Note: the PDK is modified. The flow below ran on ASAP7 with modified .lib files, in which the cells' delays, pin capacitances and power were randomly rescaled. The results are therefore not those of the original ASAP7. The other PDK files (.lef, .gds, wire RC) are unchanged.

## config.mk

```make
export PLATFORM = asap7
export DESIGN_NAME = lcb_responder_flat
export DESIGN_NICKNAME = d
export VERILOG_FILES = /design/src/rtl/lcb_responder_if.sv /design/src/rtl/lcb_responder.sv /design/src/flat_wrapper.sv
export SDC_FILE = /design/constraint.sdc
export NUM_CORES = 1
export LEC_CHECK = 0
export ABC_AREA = 1
export BC_NLDM_LIB_FILES = /design/modified/asap7sc7p5t_AO_RVT_FF_nldm_211120.lib /design/modified/asap7sc7p5t_INVBUF_RVT_FF_nldm_220122.lib /design/modified/asap7sc7p5t_OA_RVT_FF_nldm_211120.lib /design/modified/asap7sc7p5t_SIMPLE_RVT_FF_nldm_211120.lib /design/modified/asap7sc7p5t_SEQ_RVT_FF_nldm_220123.lib
export BUFFER_PORTS_ARGS = -buffer_cell BUFx2_ASAP7_75t_R
export CAP_MARGIN = 30
export CORE_MARGIN = 1
export CORE_UTILIZATION = 61
export CORNER = BC
export CTS_BUF_LIST = BUFx4_ASAP7_75t_R
export DETAILED_ROUTE_END_ITERATION = 8
export HOLD_SLACK_MARGIN = 12.0
export PLACE_DENSITY = 0.86
export SLEW_MARGIN = 20
export SYNTH_ARGS = -nofsm -noshare
export SYNTH_HDL_FRONTEND = slang
export SYNTH_SLANG_ARGS = --single-unit
```

## constraint.sdc

```tcl
# times in ps, capacitances in fF
create_clock -name clk_i -period 490 [get_ports clk_i]
set_clock_uncertainty 15 [all_clocks]
set_input_delay 49 -clock clk_i [delete_from_list [all_inputs] [get_ports clk_i]]
set_output_delay 49 -clock clk_i [all_outputs]
set_load 5 [all_outputs]
```

## src/rtl/lcb_responder_if.sv

```systemverilog
// -----------------------------------------------------------------------------
// lcb_responder_if
//
// Groups the byte-stream, transmitter, sample-memory and status signals of the
// LCB responder. Clock and reset stay plain ports on the modules.
//
// Handshakes:
//   rx_valid/rx_data : rx_valid is a level; a byte is taken only on its rising
//                      edge, rx_data valid while rx_valid is high. No ready
//                      path back to the receiver: bytes the responder does not
//                      want are simply dropped.
//   tx_start/tx_busy : tx_start is a one-cycle pulse, issued only while tx_busy
//                      is low; tx_data is held from tx_start until tx_busy
//                      falls. tx_busy rises the cycle after tx_start.
//   mem_addr/mem_data: mem_data reflects mem_addr two cycles later.
//
// Modports:
//   slave  - responder side (drives tx_*, dir_*, mem_addr, req_*)
//   master - environment side (drives rx_*, tx_busy, mem_data)
// -----------------------------------------------------------------------------
interface lcb_responder_if;
    logic [7:0] rx_data;
    logic       rx_valid;
    logic [7:0] tx_data;
    logic       tx_start;
    logic       tx_busy;
    logic       dir_tx;
    logic       dir_rx;
    logic [8:0] mem_addr;
    logic [7:0] mem_data;
    logic [4:0] req_num;
    logic       req_ok;
    logic       req_err;

    modport slave (
        input  rx_data, rx_valid, tx_busy, mem_data,
        output tx_data, tx_start, dir_tx, dir_rx, mem_addr, req_num, req_ok, req_err
    );

    modport master (
        output rx_data, rx_valid, tx_busy, mem_data,
        input  tx_data, tx_start, dir_tx, dir_rx, mem_addr, req_num, req_ok, req_err
    );
endinterface

```

## src/rtl/lcb_responder.sv

```systemverilog
// -----------------------------------------------------------------------------
// lcb_responder
//
// Slave endpoint of the LCB polling link. Decodes request frames from the
// RS-485 receive byte stream and answers every valid one with a fixed-length
// response frame built from sample memory, sent byte by byte through a UART
// transmitter.
//
// Request : REQ_HDR, number (bits 4:0), payload..., sum of preceding bytes
// Response: RSP_HDR, {3'b0, number}, mem[{number,4'b0}+k]..., sum of preceding
//
// Ports:
//   clk_i       - single clock
//   rst_ni      - asynchronous active-low reset
//   bus         - lcb_responder_if.slave (rx stream, tx byte UART, RS-485
//                 direction, sample memory, request status)
//   dbg_state_o - current FSM state encoding
// -----------------------------------------------------------------------------
module lcb_responder #(
    parameter int         REQ_BYTES  = 14,
    parameter int         RSP_BYTES  = 16,
    parameter logic [7:0] REQ_HDR    = 8'h5A,
    parameter logic [7:0] RSP_HDR    = 8'hA5,
    parameter int         TIMEOUT    = 800,
    parameter int         TURNAROUND = 160
) (
    input  logic                   clk_i,
    input  logic                   rst_ni,
    lcb_responder_if.slave         bus,
    output logic [2:0]             dbg_state_o
);

    typedef enum logic [2:0] {
        S_IDLE  = 3'd0,
        S_RECV  = 3'd1,
        S_CHECK = 3'd2,
        S_TURN  = 3'd3,
        S_FETCH = 3'd4,
        S_SEND  = 3'd5,
        S_WAITB = 3'd6
    } state_e;

    localparam int GAP_W  = $clog2(TIMEOUT + 1);
    localparam int TURN_W = $clog2(TURNAROUND + 1);

    localparam logic [4:0]        REQ_LAST = 5'(REQ_BYTES - 1);
    localparam logic [4:0]        RSP_LAST = 5'(RSP_BYTES - 1);
    localparam logic [GAP_W-1:0]  GAP_MAX  = GAP_W'(TIMEOUT - 1);
    // The header byte's FETCH and SEND cycles finish the turnaround, so the
    // first tx_start lands exactly TURNAROUND cycles after dir_tx rises.
    localparam logic [TURN_W-1:0] TURN_END = TURN_W'(TURNAROUND - 3);

    state_e              state_q, state_d;
    logic                rx_valid_q;
    logic                tx_busy_q;
    logic [4:0]          idx_q, idx_d;
    logic [7:0]          csum_q, csum_d;
    logic [4:0]          num_sh_q, num_sh_d;
    logic [GAP_W-1:0]    gap_q, gap_d;
    logic [TURN_W-1:0]   turn_q, turn_d;
    logic [4:0]          byte_q, byte_d;
    logic [1:0]          wait_q, wait_d;
    logic [7:0]          stage_q, stage_d;
    logic [7:0]          rsp_sum_q, rsp_sum_d;
    logic [7:0]          tx_data_q, tx_data_d;
    logic                tx_start_q, tx_start_d;
    logic                dir_tx_q, dir_tx_d;
    logic [8:0]          mem_addr_q, mem_addr_d;
    logic [4:0]          req_num_q, req_num_d;
    logic                req_ok_q, req_ok_d;
    logic                req_err_q, req_err_d;

    logic                rx_edge;
    logic                busy_fall;
    logic [4:0]          byte_nxt;
    logic [8:0]          addr_nxt;

    // Rising-edge detect: a level held across a state change is never taken
    // twice, and edges seen outside IDLE/RECV leave nothing pending.
    assign rx_edge   = bus.rx_valid & ~rx_valid_q;
    assign busy_fall = tx_busy_q & ~bus.tx_busy;

    assign byte_nxt  = byte_q + 5'd1;
    assign addr_nxt  = {req_num_q, 4'b0000} + {4'b0000, byte_nxt - 5'd2};

    always_ff @(posedge clk_i or negedge rst_ni) begin
        if (!rst_ni) begin
            state_q    <= S_IDLE;
            rx_valid_q <= 1'b0;
            tx_busy_q  <= 1'b0;
            idx_q      <= '0;
            csum_q     <= '0;
            num_sh_q   <= '0;
            gap_q      <= '0;
            turn_q     <= '0;
            byte_q     <= '0;
            wait_q     <= '0;
            stage_q    <= '0;
            rsp_sum_q  <= '0;
            tx_data_q  <= '0;
            tx_start_q <= 1'b0;
            dir_tx_q   <= 1'b0;
            mem_addr_q <= '0;
            req_num_q  <= '0;
            req_ok_q   <= 1'b0;
            req_err_q  <= 1'b0;
        end else begin
            state_q    <= state_d;
            rx_valid_q <= bus.rx_valid;
            tx_busy_q  <= bus.tx_busy;
            idx_q      <= idx_d;
            csum_q     <= csum_d;
            num_sh_q   <= num_sh_d;
            gap_q      <= gap_d;
            turn_q     <= turn_d;
            byte_q     <= byte_d;
            wait_q     <= wait_d;
            stage_q    <= stage_d;
            rsp_sum_q  <= rsp_sum_d;
            tx_data_q  <= tx_data_d;
            tx_start_q <= tx_start_d;
            dir_tx_q   <= dir_tx_d;
            mem_addr_q <= mem_addr_d;
            req_num_q  <= req_num_d;
            req_ok_q   <= req_ok_d;
            req_err_q  <= req_err_d;
        end
    end

    always_comb begin
        state_d    = state_q;
        idx_d      = idx_q;
        csum_d     = csum_q;
        num_sh_d   = num_sh_q;
        gap_d      = gap_q;
        turn_d     = turn_q;
        byte_d     = byte_q;
        wait_d     = wait_q;
        stage_d    = stage_q;
        rsp_sum_d  = rsp_sum_q;
        tx_data_d  = tx_data_q;
        tx_start_d = 1'b0;
        dir_tx_d   = dir_tx_q;
        mem_addr_d = mem_addr_q;
        req_num_d  = req_num_q;
        req_ok_d   = 1'b0;
        req_err_d  = 1'b0;

        unique case (state_q)
            S_IDLE: begin
                if (rx_edge && bus.rx_data == REQ_HDR) begin
                    state_d = S_RECV;
                    csum_d  = REQ_HDR;
                    idx_d   = 5'd1;
                    gap_d   = '0;
                end
            end

            S_RECV: begin
                if (rx_edge) begin
                    gap_d = '0;
                    if (idx_q == 5'd1) begin
                        num_sh_d = bus.rx_data[4:0];
                    end
                    if (idx_q == REQ_LAST) begin
                        // The verdict is registered with the last byte so
                        // req_ok/req_err and req_num are visible during CHECK.
                        state_d = S_CHECK;
                        if (csum_q == bus.rx_data) begin
                            req_ok_d  = 1'b1;
                            req_num_d = num_sh_q;
                        end else begin
                            req_err_d = 1'b1;
                        end
                    end else begin
                        csum_d = csum_q + bus.rx_data;
                        idx_d  = idx_q + 5'd1;
                    end
                end else if (gap_q == GAP_MAX) begin
                    req_err_d = 1'b1;
                    state_d   = S_IDLE;
                end else begin
                    gap_d = gap_q + 1'b1;
                end
            end

            S_CHECK: begin
                // req_ok_q carries the checksum verdict for this one cycle.
                if (req_ok_q) begin
                    state_d   = S_TURN;
                    dir_tx_d  = 1'b1;
                    turn_d    = '0;
                    byte_d    = '0;
                    rsp_sum_d = '0;
                end else begin
                    state_d = S_IDLE;
                end
            end

            S_TURN: begin
                if (turn_q == TURN_END) begin
                    state_d = S_FETCH;
                end else begin
                    turn_d = turn_q + 1'b1;
                end
            end

            S_FETCH: begin
                if (byte_q == 5'd0) begin
                    stage_d = RSP_HDR;
                    state_d = S_SEND;
                end else if (byte_q == 5'd1) begin
                    stage_d = {3'b000, req_num_q};
                    state_d = S_SEND;
                end else if (byte_q == RSP_LAST) begin
                    stage_d = rsp_sum_q;
                    state_d = S_SEND;
                end else if (wait_q == 2'd2) begin
                    // mem_addr was issued on entry to FETCH; data valid now.
                    stage_d = bus.mem_data;
                    state_d = S_SEND;
                end else begin
                    wait_d = wait_q + 2'd1;
                end
            end

            S_SEND: begin
                if (!bus.tx_busy) begin
                    tx_data_d  = stage_q;
                    tx_start_d = 1'b1;
                    rsp_sum_d  = rsp_sum_q + stage_q;
                    state_d    = S_WAITB;
                end
            end

            S_WAITB: begin
                if (busy_fall) begin
                    if (byte_q == RSP_LAST) begin
                        dir_tx_d = 1'b0;
                        state_d  = S_IDLE;
                    end else begin
                        byte_d  = byte_nxt;
                        wait_d  = '0;
                        state_d = S_FETCH;
                        // Issue the address now so FETCH only waits for data.
                        if (byte_nxt >= 5'd2 && byte_nxt < RSP_LAST) begin
                            mem_addr_d = addr_nxt;
                        end
                    end
                end
            end

            default: begin
                state_d = S_IDLE;
            end
        endcase
    end

    assign bus.tx_data  = tx_data_q;
    assign bus.tx_start = tx_start_q;
    assign bus.dir_tx   = dir_tx_q;
    assign bus.dir_rx   = ~dir_tx_q;
    assign bus.mem_addr = mem_addr_q;
    assign bus.req_num  = req_num_q;
    assign bus.req_ok   = req_ok_q;
    assign bus.req_err  = req_err_q;
    assign dbg_state_o  = state_q;

endmodule

```

## src/flat_wrapper.sv

```systemverilog
// flat-port wrapper written by rule: the top's interface ports become plain ports
module lcb_responder_flat 
#(
    parameter int         REQ_BYTES  = 14,
    parameter int         RSP_BYTES  = 16,
    parameter logic [7:0] REQ_HDR    = 8'h5A,
    parameter logic [7:0] RSP_HDR    = 8'hA5,
    parameter int         TIMEOUT    = 800,
    parameter int         TURNAROUND = 160
)
  (clk_i, rst_ni, dbg_state_o, bus_rx_data, bus_rx_valid, bus_tx_busy, bus_mem_data, bus_tx_data, bus_tx_start, bus_dir_tx, bus_dir_rx, bus_mem_addr, bus_req_num, bus_req_ok, bus_req_err);
  lcb_responder_if bus_i ();
  input  logic clk_i;
  input  logic rst_ni;
  output logic [2:0] dbg_state_o;
  input wire logic [$bits(bus_i.rx_data)-1:0] bus_rx_data;
  input wire logic [$bits(bus_i.rx_valid)-1:0] bus_rx_valid;
  input wire logic [$bits(bus_i.tx_busy)-1:0] bus_tx_busy;
  input wire logic [$bits(bus_i.mem_data)-1:0] bus_mem_data;
  output wire logic [$bits(bus_i.tx_data)-1:0] bus_tx_data;
  output wire logic [$bits(bus_i.tx_start)-1:0] bus_tx_start;
  output wire logic [$bits(bus_i.dir_tx)-1:0] bus_dir_tx;
  output wire logic [$bits(bus_i.dir_rx)-1:0] bus_dir_rx;
  output wire logic [$bits(bus_i.mem_addr)-1:0] bus_mem_addr;
  output wire logic [$bits(bus_i.req_num)-1:0] bus_req_num;
  output wire logic [$bits(bus_i.req_ok)-1:0] bus_req_ok;
  output wire logic [$bits(bus_i.req_err)-1:0] bus_req_err;
  assign bus_i.rx_data = bus_rx_data;
  assign bus_i.rx_valid = bus_rx_valid;
  assign bus_i.tx_busy = bus_tx_busy;
  assign bus_i.mem_data = bus_mem_data;
  assign bus_tx_data = bus_i.tx_data;
  assign bus_tx_start = bus_i.tx_start;
  assign bus_dir_tx = bus_i.dir_tx;
  assign bus_dir_rx = bus_i.dir_rx;
  assign bus_mem_addr = bus_i.mem_addr;
  assign bus_req_num = bus_i.req_num;
  assign bus_req_ok = bus_i.req_ok;
  assign bus_req_err = bus_i.req_err;
  lcb_responder #(.REQ_BYTES(REQ_BYTES), .RSP_BYTES(RSP_BYTES), .REQ_HDR(REQ_HDR), .RSP_HDR(RSP_HDR), .TIMEOUT(TIMEOUT), .TURNAROUND(TURNAROUND)) u_core (.clk_i(clk_i), .rst_ni(rst_ni), .bus(bus_i), .dbg_state_o(dbg_state_o));
endmodule
```

## asap7_excerpts/config.mk

```make
# Excerpt of asap7/config.mk
# The design's config.mk overrides what is set with ?=.
export DONT_USE_CELLS          = *x1p*_ASAP7* *xp*_ASAP7*
export DONT_USE_CELLS          += SDF* ICG*
export PLACE_DENSITY ?= 0.60
export MIN_ROUTING_LAYER       ?= M2
export MIN_CLK_ROUTING_LAYER   ?= M4
export MAX_ROUTING_LAYER       ?= M7
```

## asap7_excerpts/tech.lef

```lef
# Excerpt of asap7/lef/asap7_tech_1x_201209.lef
LAYER M2
  TYPE ROUTING ;
  DIRECTION HORIZONTAL ;
  WIDTH 0.018 ;
  PITCH 0.045 0.036 ;
END M2
LAYER M3
  TYPE ROUTING ;
  DIRECTION VERTICAL ;
  PITCH 0.036 ;
  WIDTH 0.018 ;
END M3
LAYER M4
  TYPE ROUTING ;
  DIRECTION HORIZONTAL ;
  PITCH 0.048 ;
  WIDTH 0.024 ;
END M4
LAYER M5
  TYPE ROUTING ;
  DIRECTION VERTICAL ;
  PITCH 0.048 ;
  WIDTH 0.024 ;
END M5
LAYER M6
  TYPE ROUTING ;
  DIRECTION HORIZONTAL ;
  PITCH 0.064 ;
  WIDTH 0.032 ;
END M6
LAYER M7
  TYPE ROUTING ;
  DIRECTION VERTICAL ;
  PITCH 0.064 ;
  WIDTH 0.032 ;
  TYPE ROUTING ;
  DIRECTION VERTICAL ;
END M7
# Excerpt of asap7/lef/asap7sc7p5t_28_R_1x_220121a.lef
SITE asap7sc7p5t
  CLASS CORE ;
  SIZE 0.054 BY 0.270 ;
END asap7sc7p5t
```

## asap7_excerpts/setRC.tcl

```tcl
# Excerpt of asap7/setRC.tcl
# Resistance in kohm and capacitance in fF, per um of wire. Final timing uses extracted values instead.
set_layer_rc -layer M2 -resistance 4.62311E-02 -capacitance 1.84542E-01
set_layer_rc -layer M3 -resistance 3.63251E-02 -capacitance 1.53955E-01
set_layer_rc -layer M4 -resistance 2.03083E-02 -capacitance 1.89434E-01
set_layer_rc -layer M5 -resistance 1.93005E-02 -capacitance 1.71593E-01
set_layer_rc -layer M6 -resistance 1.18619E-02 -capacitance 1.76146E-01
set_layer_rc -layer M7 -resistance 1.25311E-02 -capacitance 1.47030E-01
set_wire_rc -signal -resistance 3.23151E-02 -capacitance 1.73323E-01
set_wire_rc -clock -resistance 5.13971E-02 -capacitance 1.44549E-01
```

## asap7_excerpts/modified/cells.lib

```liberty
/* modified .lib: these are not the original PDK's values */
/* An excerpt, not the whole library; the values are the modified ones that the flow read. It holds,
   for a selection of cell families, the type with the most instances after synthesis (run 1). It
   also covers part of the worst setup path after synthesis (run 1). Some of that path's arcs have
   their delay table, with only the index points near the path's slews and loads. Of an arc's
   conditions, only those that set its delay on the path are kept. The other tables are samples, cut
   to their first index points. Units and nominal conditions, the same in each file, are given once.
   Other cells, attributes and tables are omitted. */
/* /design/modified/asap7sc7p5t_AO_RVT_FF_nldm_211120.lib (modified) */
library (asap7sc7p5t_AO_RVT_FF_nldm_211120) {
  delay_model : table_lookup;
  capacitive_load_unit (1,ff);
  leakage_power_unit : "1pW";
  time_unit : "1ps";
  voltage_unit : "1V";
  nom_voltage : 0.77;
  lu_table_template (delay_template_7x7_x1) {
    variable_1 : input_net_transition;
    variable_2 : total_output_net_capacitance;
  }
  cell (AO21x1_ASAP7_75t_R) {
    area : 0.08748;
    leakage_power () {
      value : 81.1949;
    }
    pin (Y) {
      direction : output;
      function : "(A1 * A2) + (B)";
      timing () {
        related_pin : "B";
        timing_sense : positive_unate;
        timing_type : combinational;
        when : "(!A1 * A2)";
        cell_rise (delay_template_7x7_x1) {
          index_1 ("5, 10");
          index_2 ("0.72, 1.44");
          values ( \
            "11.3773, 13.7255", \
            "13.015, 15.3322" \
          );
        }
      }
    }
    pin (A1) {
      direction : input;
      capacitance : 0.446406;
    }
    pin (A2) {
      direction : input;
      capacitance : 0.456605;
    }
    pin (B) {
      direction : input;
      capacitance : 0.456813;
    }
  }
}
/* /design/modified/asap7sc7p5t_INVBUF_RVT_FF_nldm_220122.lib (modified) */
library (asap7sc7p5t_INVBUF_RVT_FF_nldm_211120) {
  lu_table_template (delay_template_7x7_x1) {
    variable_1 : input_net_transition;
    variable_2 : total_output_net_capacitance;
  }
  power_lut_template (power_template_7x7_x1) {
    variable_1 : input_transition_time;
    variable_2 : total_output_net_capacitance;
  }
  cell (BUFx2_ASAP7_75t_R) {
    area : 0.0729;
    leakage_power () {
      value : 153.952;
    }
    pin (Y) {
      direction : output;
      function : "A";
    }
    pin (A) {
      direction : input;
      capacitance : 0.421241;
    }
  }
  cell (BUFx3_ASAP7_75t_R) {
    area : 0.08748;
    pin (Y) {
      direction : output;
      function : "A";
      timing () {
        related_pin : "A";
        timing_sense : positive_unate;
        timing_type : combinational;
        cell_rise (delay_template_7x7_x1) {
          index_1 ("10, 20");
          index_2 ("2.88, 5.76, 11.52");
          values ( \
            "13.7432, 16.4279, 21.3635", \
            "16.2704, 18.9668, 23.8624" \
          );
        }
      }
    }
    pin (A) {
      direction : input;
      capacitance : 0.506264;
    }
  }
  cell (INVx1_ASAP7_75t_R) {
    area : 0.04374;
    leakage_power () {
      value : 30.9854;
    }
    pin (Y) {
      direction : output;
      function : "!A";
      internal_power () {
        related_pin : "A";
        rise_power (power_template_7x7_x1) {
          index_1 ("5, 10, 20");
          index_2 ("0.72, 1.44, 2.88");
          values ( \
            "0.263833, 0.271723, 0.278198", \
            "0.254026, 0.258774, 0.263581", \
            "0.257451, 0.259307, 0.260855" \
          );
        }
      }
    }
    pin (A) {
      direction : input;
      capacitance : 0.574321;
    }
  }
  cell (INVx2_ASAP7_75t_R) {
    area : 0.05832;
    pin (Y) {
      direction : output;
      function : "!A";
      timing () {
        related_pin : "A";
        timing_sense : negative_unate;
        timing_type : combinational;
        cell_rise (delay_template_7x7_x1) {
          index_1 ("20, 40, 80");
          index_2 ("5.76, 11.52");
          values ( \
            "21.0657, 31.2136", \
            "28.1429, 40.3567", \
            "37.816, 54.3405" \
          );
        }
      }
    }
    pin (A) {
      direction : input;
      capacitance : 1.10918;
    }
  }
}
/* /design/modified/asap7sc7p5t_OA_RVT_FF_nldm_211120.lib (modified) */
library (asap7sc7p5t_OA_RVT_FF_nldm_211120) {
  lu_table_template (delay_template_7x7_x1) {
    variable_1 : input_net_transition;
    variable_2 : total_output_net_capacitance;
  }
  cell (OAI21x1_ASAP7_75t_R) {
    area : 0.11664;
    leakage_power () {
      value : 169.413;
    }
    pin (Y) {
      direction : output;
      function : "(!A1 * !A2) + (!B)";
      timing () {
        related_pin : "A1";
        timing_sense : negative_unate;
        timing_type : combinational;
        cell_rise (delay_template_7x7_x1) {
          index_1 ("5, 10, 20");
          index_2 ("0.72, 1.44, 2.88");
          values ( \
            "7.92906, 9.92164, 13.7769", \
            "9.4947, 11.456, 15.323", \
            "12.1076, 14.5335, 18.6758" \
          );
        }
      }
    }
    pin (A1) {
      direction : input;
      capacitance : 0.978976;
    }
    pin (A2) {
      direction : input;
      capacitance : 0.852347;
    }
    pin (B) {
      direction : input;
      capacitance : 1.08932;
    }
  }
}
/* /design/modified/asap7sc7p5t_SIMPLE_RVT_FF_nldm_211120.lib (modified) */
library (asap7sc7p5t_SIMPLE_RVT_FF_nldm_250407) {
  lu_table_template (delay_template_7x7) {
    variable_1 : input_net_transition;
    variable_2 : total_output_net_capacitance;
  }
  power_lut_template (power_template_7x7) {
    variable_1 : input_transition_time;
    variable_2 : total_output_net_capacitance;
  }
  cell (AND3x1_ASAP7_75t_R) {
    area : 0.08748;
    cell_leakage_power : 64.4823;
    leakage_power () {
      value : 64.4823;
    }
    pin (Y) {
      direction : output;
      function : "(A * B * C)";
      timing () {
        related_pin : "B";
        timing_sense : positive_unate;
        timing_type : combinational;
        cell_rise (delay_template_7x7) {
          index_1 ("20, 40");
          index_2 ("0.72, 1.44");
          values ( \
            "24.6699, 27.9603", \
            "28.0722, 31.4514" \
          );
        }
      }
    }
    pin (A) {
      direction : input;
      capacitance : 0.444259;
    }
    pin (B) {
      direction : input;
      capacitance : 0.416464;
    }
    pin (C) {
      direction : input;
      capacitance : 0.438884;
    }
  }
  cell (FAx1_ASAP7_75t_R) {
    area : 0.20412;
    cell_leakage_power : 221.054;
    leakage_power () {
      value : 221.054;
    }
    pin (CON) {
      direction : output;
      function : "(!A * !B) + (!A * !CI) + (!B * !CI)";
      timing () {
        related_pin : "A";
        timing_sense : negative_unate;
        timing_type : combinational;
        cell_rise (delay_template_7x7) {
          index_1 ("5, 10");
          index_2 ("0.72, 1.44");
          values ( \
            "14.6079, 18.539", \
            "16.0164, 19.9607" \
          );
        }
      }
    }
    pin (SN) {
      direction : output;
      function : "(A * B * !CI) + (A * !B * CI) + (!A * B * CI) + (!A * !B * !CI)";
    }
    pin (A) {
      direction : input;
      capacitance : 1.98198;
    }
    pin (B) {
      direction : input;
      capacitance : 2.17472;
    }
    pin (CI) {
      direction : input;
      capacitance : 1.60175;
    }
  }
  cell (NAND2x1_ASAP7_75t_R) {
    area : 0.08748;
    cell_leakage_power : 107.344;
    leakage_power () {
      value : 107.344;
    }
    pin (Y) {
      direction : output;
      function : "(!A) + (!B)";
      timing () {
        related_pin : "B";
        timing_sense : negative_unate;
        timing_type : combinational;
        cell_fall (delay_template_7x7) {
          index_1 ("10, 20");
          index_2 ("0.72, 1.44");
          values ( \
            "8.63829, 11.1851", \
            "10.4618, 13.8426" \
          );
        }
      }
    }
    pin (A) {
      direction : input;
      capacitance : 1.00345;
    }
    pin (B) {
      direction : input;
      capacitance : 1.00491;
    }
  }
  cell (NOR2x1_ASAP7_75t_R) {
    area : 0.08748;
    cell_leakage_power : 52.7538;
    leakage_power () {
      value : 52.7538;
    }
    pin (Y) {
      direction : output;
      function : "(!A * !B)";
      internal_power () {
        related_pin : "B";
        rise_power (power_template_7x7) {
          index_1 ("5, 10");
          index_2 ("0.72, 1.44, 2.88");
          values ( \
            "1.04317, 1.06728, 1.08667", \
            "1.01637, 1.03636, 1.06271" \
          );
        }
      }
    }
    pin (A) {
      direction : input;
      capacitance : 0.751714;
    }
    pin (B) {
      direction : input;
      capacitance : 0.761891;
    }
  }
  cell (NOR2x2_ASAP7_75t_R) {
    area : 0.1458;
    pin (Y) {
      direction : output;
      function : "(!A * !B)";
      timing () {
        related_pin : "B";
        timing_sense : negative_unate;
        timing_type : combinational;
        cell_rise (delay_template_7x7) {
          index_1 ("5, 10, 20");
          index_2 ("1.44, 2.88");
          values ( \
            "6.27286, 8.3116", \
            "7.70476, 9.8669", \
            "9.53525, 12.3992" \
          );
        }
      }
    }
    pin (A) {
      direction : input;
      capacitance : 1.45473;
    }
    pin (B) {
      direction : input;
      capacitance : 1.53634;
    }
  }
  cell (OR4x1_ASAP7_75t_R) {
    area : 0.10206;
    cell_leakage_power : 99.0206;
    leakage_power () {
      value : 99.0206;
    }
    pin (Y) {
      direction : output;
      function : "(A) + (B) + (C) + (D)";
      timing () {
        related_pin : "A";
        timing_sense : positive_unate;
        timing_type : combinational;
        cell_rise (delay_template_7x7) {
          index_1 ("5, 10");
          index_2 ("0.72, 1.44, 2.88");
          values ( \
            "14.8016, 17.8577, 23.5892", \
            "16.9165, 19.9763, 25.7246" \
          );
        }
      }
    }
    pin (A) {
      direction : input;
      capacitance : 0.663499;
    }
    pin (B) {
      direction : input;
      capacitance : 0.619781;
    }
    pin (C) {
      direction : input;
      capacitance : 0.618457;
    }
    pin (D) {
      direction : input;
      capacitance : 0.636747;
    }
  }
  cell (TIEHIx1_ASAP7_75t_R) {
    area : 0.04374;
    cell_leakage_power : 1.43564;
    leakage_power () {
      value : 1.43564;
    }
    pin (H) {
      direction : output;
      function : "1";
    }
  }
  cell (XOR2x2_ASAP7_75t_R) {
    area : 0.16038;
    cell_leakage_power : 285.473;
    leakage_power () {
      value : 285.473;
    }
    pin (Y) {
      direction : output;
      function : "(A * !B) + (!A * B)";
      timing () {
        related_pin : "A";
        timing_sense : non_unate;
        timing_type : combinational;
        cell_rise (delay_template_7x7) {
          index_1 ("5, 10, 20");
          index_2 ("1.44, 2.88");
          values ( \
            "24.4097, 27.1416", \
            "25.9603, 28.6965", \
            "28.6569, 31.3954" \
          );
        }
      }
    }
    pin (A) {
      direction : input;
      capacitance : 0.766786;
    }
    pin (B) {
      direction : input;
      capacitance : 0.83294;
    }
  }
}
/* /design/modified/asap7sc7p5t_SEQ_RVT_FF_nldm_220123.lib (modified) */
library (asap7sc7p5t_SEQ_RVT_FF_nldm_220123) {
  lu_table_template (delay_template_7x7) {
    variable_1 : input_net_transition;
    variable_2 : total_output_net_capacitance;
  }
  power_lut_template (passive_power_template_7x1) {
    variable_1 : input_transition_time;
  }
  cell (DFFASRHQNx1_ASAP7_75t_R) {
    area : 0.37908;
    leakage_power () {
      value : 181.137;
    }
    pin (QN) {
      direction : output;
      function : "IQN";
      timing () {
        related_pin : "CLK";
        timing_sense : non_unate;
        timing_type : rising_edge;
        cell_fall (delay_template_7x7) {
          index_1 ("5, 10");
          index_2 ("0.72, 1.44, 2.88, 5.76");
          values ( \
            "43.8269, 48.5288, 56.1079, 67.6679", \
            "45.6655, 50.3735, 57.9534, 69.5099" \
          );
        }
      }
    }
    pin (CLK) {
      direction : input;
      capacitance : 0.377364;
      internal_power () {
        when : "(!D * !RESETN * !SETN * !QN)";
        rise_power (passive_power_template_7x1) {
          index_1 ("5, 10, 20");
          values ( \
            "0.4014, 0.395592, 0.389966" \
          );
        }
      }
    }
    pin (D) {
      direction : input;
      capacitance : 0.467572;
    }
    pin (RESETN) {
      direction : input;
      capacitance : 0.602182;
    }
    pin (SETN) {
      direction : input;
      capacitance : 0.873345;
    }
    ff (IQN,IQNN) {
      clear : "!SETN";
      clocked_on : "CLK";
      next_state : "!D";
      preset : "!RESETN";
    }
  }
}
```

Results with the modified .lib:
### Use of the excerpt's cells after synthesis (run 1)

Cells by type
* INVx1: number 124, area 5.424 sq um
* NOR2x1: number 103, area 9.010 sq um
* DFFASRHQNx1: number 90, area 34.117 sq um
* AO21x1: number 58, area 5.074 sq um
* OAI21x1: number 39, area 4.549 sq um
* NAND2x1: number 35, area 3.062 sq um
* XOR2x2: number 19, area 3.047 sq um
* AND3x1: number 14, area 1.225 sq um
* BUFx2: number 9, area 0.656 sq um
* NOR2x2: number 8, area 1.166 sq um
* BUFx3: number 5, area 0.437 sq um
* FAx1: number 4, area 0.816 sq um
* INVx2: number 4, area 0.233 sq um
* OR4x1: number 2, area 0.204 sq um
* TIEHIx1: number 1, area 0.044 sq um
* types not in the excerpt (25): number 131, area 17.117 sq um
* total: number 646, area 86.182 sq um

### Cell delays on the worst setup path before layout (run 1)

No wires, ideal clock.

* kind: register to register
* clock arrival at the launching flip-flop: 0.0 ps

Arc by arc
* DFFASRHQNx1: timing arc CLK to QN, edge in and out rise to fall, input transition 0.0 ps, fanout 4, load 2.76 fF, cell delay 53.6 ps, arrival at the output 53.6 ps
* INVx2: timing arc A to Y, edge in and out fall to rise, input transition 31.4 ps, fanout 6, load 7.78 fF, cell delay 29.1 ps, arrival at the output 82.7 ps
* AND3x1: timing arc B to Y, edge in and out rise to rise, input transition 39.0 ps, fanout 1, load 0.51 fF, cell delay 26.9 ps, arrival at the output 109.6 ps
* BUFx3: timing arc A to Y, edge in and out rise to rise, input transition 10.7 ps, fanout 5, load 5.18 fF, cell delay 16.1 ps, arrival at the output 125.7 ps
* INVx3: timing arc A to Y, edge in and out rise to fall, input transition 12.6 ps, fanout 3, load 3.05 fF, cell delay 9.4 ps, arrival at the output 135.1 ps
* NOR2x2: timing arc B to Y, edge in and out fall to rise, input transition 11.0 ps, fanout 3, load 1.78 fF, cell delay 8.4 ps, arrival at the output 143.5 ps
* INVx1: timing arc A to Y, edge in and out rise to fall, input transition 12.6 ps, fanout 2, load 1.20 fF, cell delay 10.4 ps, arrival at the output 153.9 ps
* NOR2x1: timing arc B to Y, edge in and out fall to rise, input transition 12.2 ps, fanout 4, load 2.28 fF, cell delay 12.7 ps, arrival at the output 166.6 ps
* NAND2x1: timing arc B to Y, edge in and out rise to fall, input transition 18.1 ps, fanout 2, load 1.27 fF, cell delay 12.6 ps, arrival at the output 179.1 ps
* BUFx3: timing arc A to Y, edge in and out fall to fall, input transition 16.1 ps, fanout 10, load 6.50 fF, cell delay 19.2 ps, arrival at the output 198.3 ps
* NOR2x1: timing arc B to Y, edge in and out fall to rise, input transition 13.1 ps, fanout 1, load 0.45 fF, cell delay 7.3 ps, arrival at the output 205.6 ps
* AO21x1: timing arc B to Y, edge in and out rise to rise, input transition 8.8 ps, fanout 1, load 0.47 fF, cell delay 11.8 ps, arrival at the output 217.4 ps

* arrival time: 217.4 ps
* data required time: 457.3 ps
* path slack: 239.9 ps

Results with the modified .lib:
==> flow_summary_export.csv, run 1 <==
group,metric,value,unit
power,p_total,1.60,mW
sta,setup_viol,0,
routing,wl_per_cell,1.70,um
worst_setup_path,critPathTopFamily,"simple AND/OR/NAND/NOR gates",
worst_setup_path,required,500,ps
clock_tree,cts_setup_buffers,0,
job,drv_cap,0,
clock_tree,cts_max_level,3,
sta,fmax,3.24,GHz
placement,dp.final_hpwl,1190,um
global_route,grt_pass1_vias,5468,
sta,rsz0062_at_grt,"no",
worst_setup_path,cp_common_cell,"OAI21x1",
sta,post-route-period-util,0.630,
synth,synth.avg_cell_area,0.133,sq um
power,p_leak,58.8,nW
sta,hold_viol,0,
layout,fillCellCount,716,
synth,ys_seq_elements,90,
layout,area_growth,12.7,%
worst_setup_path,max_stage_delay,87,ps
synth,synth_top_cell_area_share,0.396,
floorplan,dieArea,193,sq um
clock_tree,cts_repair_resize_count,0,
synth,synth-async-reset-ratio,1.00,
global_route,grt-ovfl-total,0,
routing,wl_m4,127,um
clock_tree,clk_latency,43,ps
sta,tightest_slew,107,ps
worst_setup_path,crit_chain,"INVx11 -> AND3x1 -> OAI21x1 -> INVx5 -> AND3x4 -> NOR2x2 -> OAI21x1",
routing,drt-pass1-iter-count,4,
synth,ys_seq_area_frac,0.396,
worst_setup_path,worst-path-buf-inv,2,
sta,slew_viol_final,0,
global_route,grt_pass1_wl,2520,um
worst_setup_path,cp_data_arrival_time,319,ps
clock_tree,clk_pin_slew,17,ps
floorplan,io_pins,50,
worst_setup_path,start_kind,"register",
clock_tree,numCtsBuffers,9,
power,peakVddDrop,5720,uV
synth,yosysTopAreaCell,"DFFASRHQNx1",
global_route,track_usage,0.0995,
worst_setup_path,critical_path_class,"reg -> reg",
routing,route.detailed.drc,0,
floorplan,design.core.area,137,sq um
layout,fin_nets,815,
power,p_per_area,16500,mW/mm^2
floorplan,start_util,0.628,
synth,yosysMostFrequentCell,"INVx1",
routing,vias_per_cell,6.50,
placement,portBuffers,49,
global_route,grt_max_degree,49,
synth,synthFlopType,"DFFASRHQNx1",
clock_tree,clk_path_buf_depth,2,
synth,synth_area,86.2,sq um
placement,routabilityCongestion,0.567,
routing,wl_m3,811,um
synth,synth.distinct_cells,40,
routing,maxUsedRoutingLayer,"M5",
clock_tree,cts_tree,"built",
synth,yosys_warnings,1,
run_status,status,"finished, final reports clean",
layout,insertedDiodeCount,0,
worst_setup_path,crit_slowest_cell,"DFFASRHQNx1",
floorplan,rows,43,
worst_hold_path,hold_path_class,"in -> reg",
clock_tree,cts_root_buf,"BUFx4",
synth,yosys-top-cells-area,"DFFASRHQNx1 40%, NOR2x1 10%, INVx1 6.3%, AO21x1 5.9%, OAI21x1 5.3%",
routing,antenna_left,0,
worst_setup_path,worstPathMaxFanout,8,
routing,wl_m2,528,um
sta,tns,0,ps
routing,drt_iter0_markers,145,
routing,num_vias,5737,
synth,syn-instance-count,646,
layout,drive_gt1_frac,0.196,
clock_tree,cts_sinks,90,
synth,yosys-top-cells-count,"124 x INVx1, 103 x NOR2x1, 90 x DFFASRHQNx1, 58 x AO21x1, 39 x OAI21x1",
sta,layout_min_cycle_time,309,ps
floorplan,die_x,13.9,um
sta,slew_headroom,0.665,
worst_setup_path,critPathCaptureType,"register",
floorplan,die_h,13.9,um
routing,drt-total-wl,1500,um
## metal layers
metal | up-vias | global-route usage
M7 | - | 0
M1 | 2229 | -
M4 | 41 | 0.0203
M3 | 306 | 0.218
M2 | 3161 | 0.218
M5 | 0 | 0.0276
M6 | 0 | 0
## per-stage QoR
step / setup slack (ps) / hold slack [ps] / instance area (sq um) / std cells / util
2_1_floorplan: 240 / 13.7 / 90.1 / 735 / -
3_3_place_gp: 191 / 27.4 / 94.4 / 852 / 0.687
3_5_place_dp: 186 / 28.2 / 94.7 / 853 / 0.690
4_1_cts: 182 / 12.2 / 96.9 / 880 / 0.706
5_1_grt: 172 / 12.6 / 97.1 / 882 / 0.707
6_report: 181 / 12.2 / 97.1 / 882 / 0.707
## final cells by class
class / instances / area (sq um) / area share
tie: 90 / 3.94 / 0.0405
clock buffer: 11 / 1.12 / 0.0116
multi-input combinational: 404 / 44.1 / 0.454
clock inverter: 5 / 0.335 / 0.00345
sequential: 90 / 34.1 / 0.351
timing repair buffer: 63 / 4.84 / 0.0499
tap: 86 / 2.51 / 0.0258
inverter: 133 / 6.17 / 0.0635
## registers in the layout, indices dropped and copies added, names as in the netlist
signal,cells
u_core.bus.req_ok,1
u_core.tx_busy_q,1
u_core.bus.req_num,5
u_core.bus.tx_start,1
u_core.rx_valid_q,1
u_core.num_sh_q,5
u_core.bus.dir_tx,1
u_core.bus.mem_addr,9
u_core.bus.tx_data,8
u_core.byte_q,5
u_core.stage_q,8
u_core.bus.req_err,1
u_core.csum_q,8
u_core.rsp_sum_q,8
u_core.dbg_state_o,3
u_core.gap_q,10
u_core.wait_q,2
u_core.idx_q,5
u_core.turn_q,8
## cell families after synthesis
| kind of cell | synth area share |
|---|---|
| AO/OA/AOI/OAI | 0.203 |
| XOR/XNOR | 0.0558 |
| adder cells (fa/ha/maj) | 0.0110 |
| buffers and inverters | 0.0924 |
| flip-flops | 0.396 |
| other | 0.000508 |
| AND/OR/NAND/NOR | 0.242 |
## power breakdown
group / switching, mW / internal (mW) / leakage (nW) / total, mW
Sequential: 0.0927 / 0.448 / 9.40 / 0.541
Combinational: 0.383 / 0.498 / 47.7 / 0.882
Clock: 0.0771 / 0.101 / 1.68 / 0.178
## worst paths after layout
path	start	end	slack, ps	cells past startpoint
setup / recovery	u_core.dbg_state_o[0]$_DFFE_PN0P_	u_core.gap_q[6]$_DFFE_PN0P_	181	7
min in group asynchronous	rst_ni	u_core.bus.tx_data[7]$_DFFE_PN0P_	17	3
setup reg to reg	u_core.dbg_state_o[0]$_DFFE_PN0P_	u_core.gap_q[6]$_DFFE_PN0P_	181	7
max in group asynchronous	rst_ni	u_core.idx_q[0]$_DFFE_PN0P_	384	4
hold / removal	bus_mem_data[0]	u_core.stage_q[0]$_DFFE_PN0P_	12	4
hold reg to reg	u_core.rsp_sum_q[2]$_DFFE_PN0P_	u_core.rsp_sum_q[2]$_DFFE_PN0P_	30	1
## worst register-to-register path, delay by kind of cell, from the launching register on
| family | cells | stage delay, ps |
|---|---|---|
| compound gates | 2 | 47 |
| buf+inv | 2 | 39 |
| flops | 1 | 87 |
| simple gates | 3 | 105 |
## placed cells by master (no fill, tap or decap), drive strengths merged
| cell | count |
|---|---|
| OAI22 | 12 |
| FA | 4 |
| AND3 | 15 |
| BUF | 74 |
| OA21 | 15 |
| AND5 | 1 |
| XOR2 | 19 |
| AO21 | 58 |
| MAJ | 1 |
| TIEHI | 90 |
| OR2 | 1 |
| OR3 | 2 |
| OA211 | 1 |
| AOI21 | 25 |
| XNOR2 | 11 |
| NOR2 | 111 |
| OAI21 | 39 |
| AOI22 | 7 |
| OR4 | 2 |
| AO22 | 4 |
| OR5 | 1 |
| AND4 | 7 |
| NAND3 | 3 |
| AND2 | 10 |
| NOR3 | 19 |
| NAND2 | 36 |
| INV | 138 |
| DFFASRHQN | 90 |
## timing repair
item / 4_1_cts / 5_1_grt
hold buffers: 11 / 2
hold endpoints to repair: 46 / 2
endpoints found under the setup margin: 0 / 0
No activity file was read; power rests on OpenSTA's default activity.
==> run 2, diff against run 1 <==
--- a/config.mk
+++ b/config.mk
@@ -5,7 +5,7 @@
 export SDC_FILE = /design/constraint.sdc
 export NUM_CORES = 1
 export LEC_CHECK = 0
-export ABC_AREA = 1
+export ABC_AREA = 0
 export BC_NLDM_LIB_FILES = /design/modified/asap7sc7p5t_AO_RVT_FF_nldm_211120.lib /design/modified/asap7sc7p5t_INVBUF_RVT_FF_nldm_220122.lib /design/modified/asap7sc7p5t_OA_RVT_FF_nldm_211120.lib /design/modified/asap7sc7p5t_SIMPLE_RVT_FF_nldm_211120.lib /design/modified/asap7sc7p5t_SEQ_RVT_FF_nldm_220123.lib
 export BUFFER_PORTS_ARGS = -buffer_cell BUFx2_ASAP7_75t_R
 export CAP_MARGIN = 30
@@ -15,7 +15,7 @@
 export CTS_BUF_LIST = BUFx4_ASAP7_75t_R
 export DETAILED_ROUTE_END_ITERATION = 8
 export HOLD_SLACK_MARGIN = 12.0
-export PLACE_DENSITY = 0.86
+export PLACE_DENSITY = 0.87
 export SLEW_MARGIN = 20
 export SYNTH_ARGS = -nofsm -noshare
 export SYNTH_HDL_FRONTEND = slang
==> constraint.sdc (replaced) <==
# times in ps, capacitances in fF
create_clock -name clk_i -period 300 [get_ports clk_i]
set_clock_uncertainty 15 [all_clocks]
set_input_delay 30 -clock clk_i [delete_from_list [all_inputs] [get_ports clk_i]]
set_output_delay 30 -clock clk_i [all_outputs]
set_load 5 [all_outputs]
Results with the modified .lib:
==> run 2 against run 1 <==
  * The run now ends with setup timing unresolved
  * Synthesized cell count is 7.4% lower
  * Fmax is 1.2% higher
  * Setup slack worse by 190 ps
  * Largest power group unchanged
  * Via count is 4.5% higher
  * First-iteration DRC count is 5.5% higher
  * Count of clock-buffer cells in the layout is 1 lower
==> flow_summary_export.csv, run 2 <==
group,metric,value,unit
clock_tree,cts_tree,"built",
layout,drive_gt1_frac,0.350,
job,drv_cap,0,
worst_setup_path,cp_data_arrival_time,317,ps
synth,yosys_warnings,1,
placement,place_ws,-0.994,ps
power,peakVddDrop,8400,uV
worst_hold_path,hold_path_class,"in -> reg",
placement,dp.final_hpwl,1140,um
power,p_leak,73.2,nW
layout,largest_reg_flops,10,
synth,synth_compound_area_frac,0.205,
floorplan,start_util,0.627,
synth,synth_adder_area_share,0.0227,
synth,yosysMostFrequentCell,"DFFASRHQNx1",
run_status,failed_checks,"setup timing",
routing,wl_per_cell,1.81,um
placement,portBuffers,49,
synth,synth.avg_cell_area,0.137,sq um
synth,ys_seq_area_frac,0.415,
sta,hold_viol,0,
global_route,track_usage,0.108,
run_status,status,"finished, violations left",
synth,ys_seq_elements,90,
layout,fin_nets,797,
synth,synth-async-reset-ratio,1.00,
floorplan,dieArea,185,sq um
global_route,grt_max_degree,69,
sta,tightest_slew,71.5,ps
synth,yosys.area_share.simple,0.218,
sta,rsz0062_at_grt,"yes",
routing,antenna_left,0,
worst_setup_path,worstPathMaxFanout,2,
clock_tree,clk_pin_slew,17,ps
synth,synthFlopType,"DFFASRHQNx1",
clock_tree,cts_root_buf,"BUFx4",
layout,insertedDiodeCount,0,
clock_tree,cts_max_level,3,
routing,route.detailed.drc,0,
synth,synth_area,82.2,sq um
sta,fmax,3.28,GHz
layout,final_cell_mix,"90 x DFFASRHQNx1, 90 x TIEHIx1, 86 x BUFx2, 76 x INVx1, 49 x NAND2x1",
global_route,gr-usage-m4,0.0233,
synth,syn-instance-count,598,
sta,post-route-period-util,1.02,
global_route,grt_pass1_wl,2580,um
global_route,grt_pass1_vias,5587,
worst_setup_path,required,312,ps
synth,synth.distinct_cells,46,
synth,synth_comb_area_leader,"simple AND/OR/NAND/NOR gates",
sta,slew_headroom,0.777,
synth,yosys-top-cells-area,"DFFASRHQNx1 42%, OA21x2 5.6%, NAND2x1 5.2%, INVx1 4.0%, AO21x1 3.7%",
power,p_per_area,25600,mW/mm^2
worst_setup_path,critPathCaptureType,"register",
sta,setup_viol,1,
routing,drt-total-wl,1560,um
synth,yosys-top-cells-count,"90 x DFFASRHQNx1, 76 x INVx1, 49 x NAND2x1, 45 x OA21x2, 35 x AO21x1",
layout,area_growth,16.6,%
clock_tree,cts_sinks,90,
floorplan,rows,42,
sta,slew_viol_final,0,
floorplan,die_h,13.6,um
worst_setup_path,critical_path_class,"reg -> reg",
clock_tree,numCtsBuffers,9,
clock_tree,clk_path_buf_depth,2,
synth,yosysTopAreaCell,"DFFASRHQNx1",
global_route,grt_util_m2,0.238,
routing,drt-pass1-iter-count,3,
global_route,grt-ovfl-total,0,
floorplan,die_x,13.6,um
floorplan,io_pins,50,
routing,num_vias,5993,
routing,vias_per_cell,6.95,
synth,synth_xor_area_frac,0.0507,
sta,worst_slack,-5.06,ps
routing,drt_iter0_markers,153,
global_route,grt-busiest-layer,"M2",
sta,layout_min_cycle_time,305,ps
layout,top_register,"u_core.gap_q",
clock_tree,clk_latency,43,ps
global_route,use_m3,0.234,
synth,synth_top_cell_area_share,0.415,
worst_setup_path,start_kind,"register",
placement,routabilityCongestion,0.547,
floorplan,design.core.area,131,sq um
sta,holdWs,13.2,ps
## run 2: changes by cell type after synthesis, sizes merged, moves of 13 or more
cell,before,now
BUF,18,43
AO21,58,35
NOR3,19,1
OAI21,39,25
AND3,15,29
OR2,1,15
OA21,15,45
OR3,2,26
AOI21,25,12
NOR2,111,23
INV,133,80
NAND2,36,49
## run 2: cell type report
class	count	area (sq um)
Fill cell	639	35.3
Sequential cell	90	34.1
Clock buffer	10	1.02
Clock inverter	6	0.467
Inverter	80	3.63
Multi-Input combinational cell	384	40.9
Timing Repair Buffer	118	9.30
Tap cell	84	2.45
Tie cell	90	3.94
## run 2: cells by family (layout without fill, tap and decap cells)
logic type	after synthesis	count (layout)
buffers and inverters	123	214
AND/OR/NAND/NOR	194	194
other	1	90
adder cells (fa/ha/maj)	12	12
AO/OA/AOI/OAI	152	152
XOR/XNOR	26	26
flip-flops	90	90
## run 2: per-layer routing
| metal | wire length (um) | part of all wire |
|---|---|---|
| M2 | 511 | 0.33 |
| M3 | 836 | 0.53 |
| M4 | 172 | 0.11 |
| M5 | 43 | 0.028 |
| M6 | 0 | 0 |
| M7 | 0 | 0 |
## run 2: what timing repair did
item                                    CTS  global route
endpoints found under the setup margin    2             9
pin swaps                                 3             5
gates resized for setup                   0             2
setup buffers                             2             4
hold buffers                             35             2
endpoints found under the hold margin   106             2
## run 2: final timing paths
kind                                                       to                                from  slack [ps]  depth (start not counted)
setup reg to reg              u_core.rsp_sum_q[7]$_DFFE_PN0P_       u_core.stage_q[0]$_DFFE_PN0P_          -5                          9
hold reg to reg            u_core.bus.mem_addr[6]$_DFFE_PN0P_  u_core.bus.mem_addr[6]$_DFFE_PN0P_          28                          1
setup / recovery              u_core.rsp_sum_q[7]$_DFFE_PN0P_       u_core.stage_q[0]$_DFFE_PN0P_          -5                          9
min in group asynchronous   u_core.bus.req_num[1]$_DFFE_PN0P_                              rst_ni          15                          6
hold / removal                  u_core.stage_q[0]$_DFFE_PN0P_                     bus_mem_data[0]          13                          5
max in group asynchronous        u_core.turn_q[7]$_DFFE_PN0P_                              rst_ni         228                          6
## run 2: stage by stage
step | setup TNS (ps) | cell area (sq um) | power, mW | std cells | utilization
after floorplan | -9.44 | 86.1 | 1.96 | 687 | -
after global placement | 0 | 90.7 | 2.08 | 802 | 0.692
after detailed placement | -0.994 | 91.1 | 2.11 | 803 | 0.695
after CTS | -2.36 | 95.3 | 2.42 | 856 | 0.727
after global routing | -13.8 | 95.8 | 2.52 | 862 | 0.731
final | -5.06 | 95.8 | 2.45 | 862 | 0.731
## run 2: worst max-delay path, stage by stage, from the launching register on
cell and delay, ps:
DFFASRHQNx1 52, OR2x2 32, FAx1 26, FAx1 28
MAJx2 28, OA221x2 23, OR2x2 24, XOR2x2 26
AND3x1 22, AO21x1 13
## run 2: report_power, final
| group | total (mW) | internal, mW | switching (mW) |
|---|---|---|---|
| Sequential | 0.816 | 0.685 | 0.131 |
| Clock | 0.288 | 0.157 | 0.131 |
| Combinational | 1.35 | 0.853 | 0.497 |
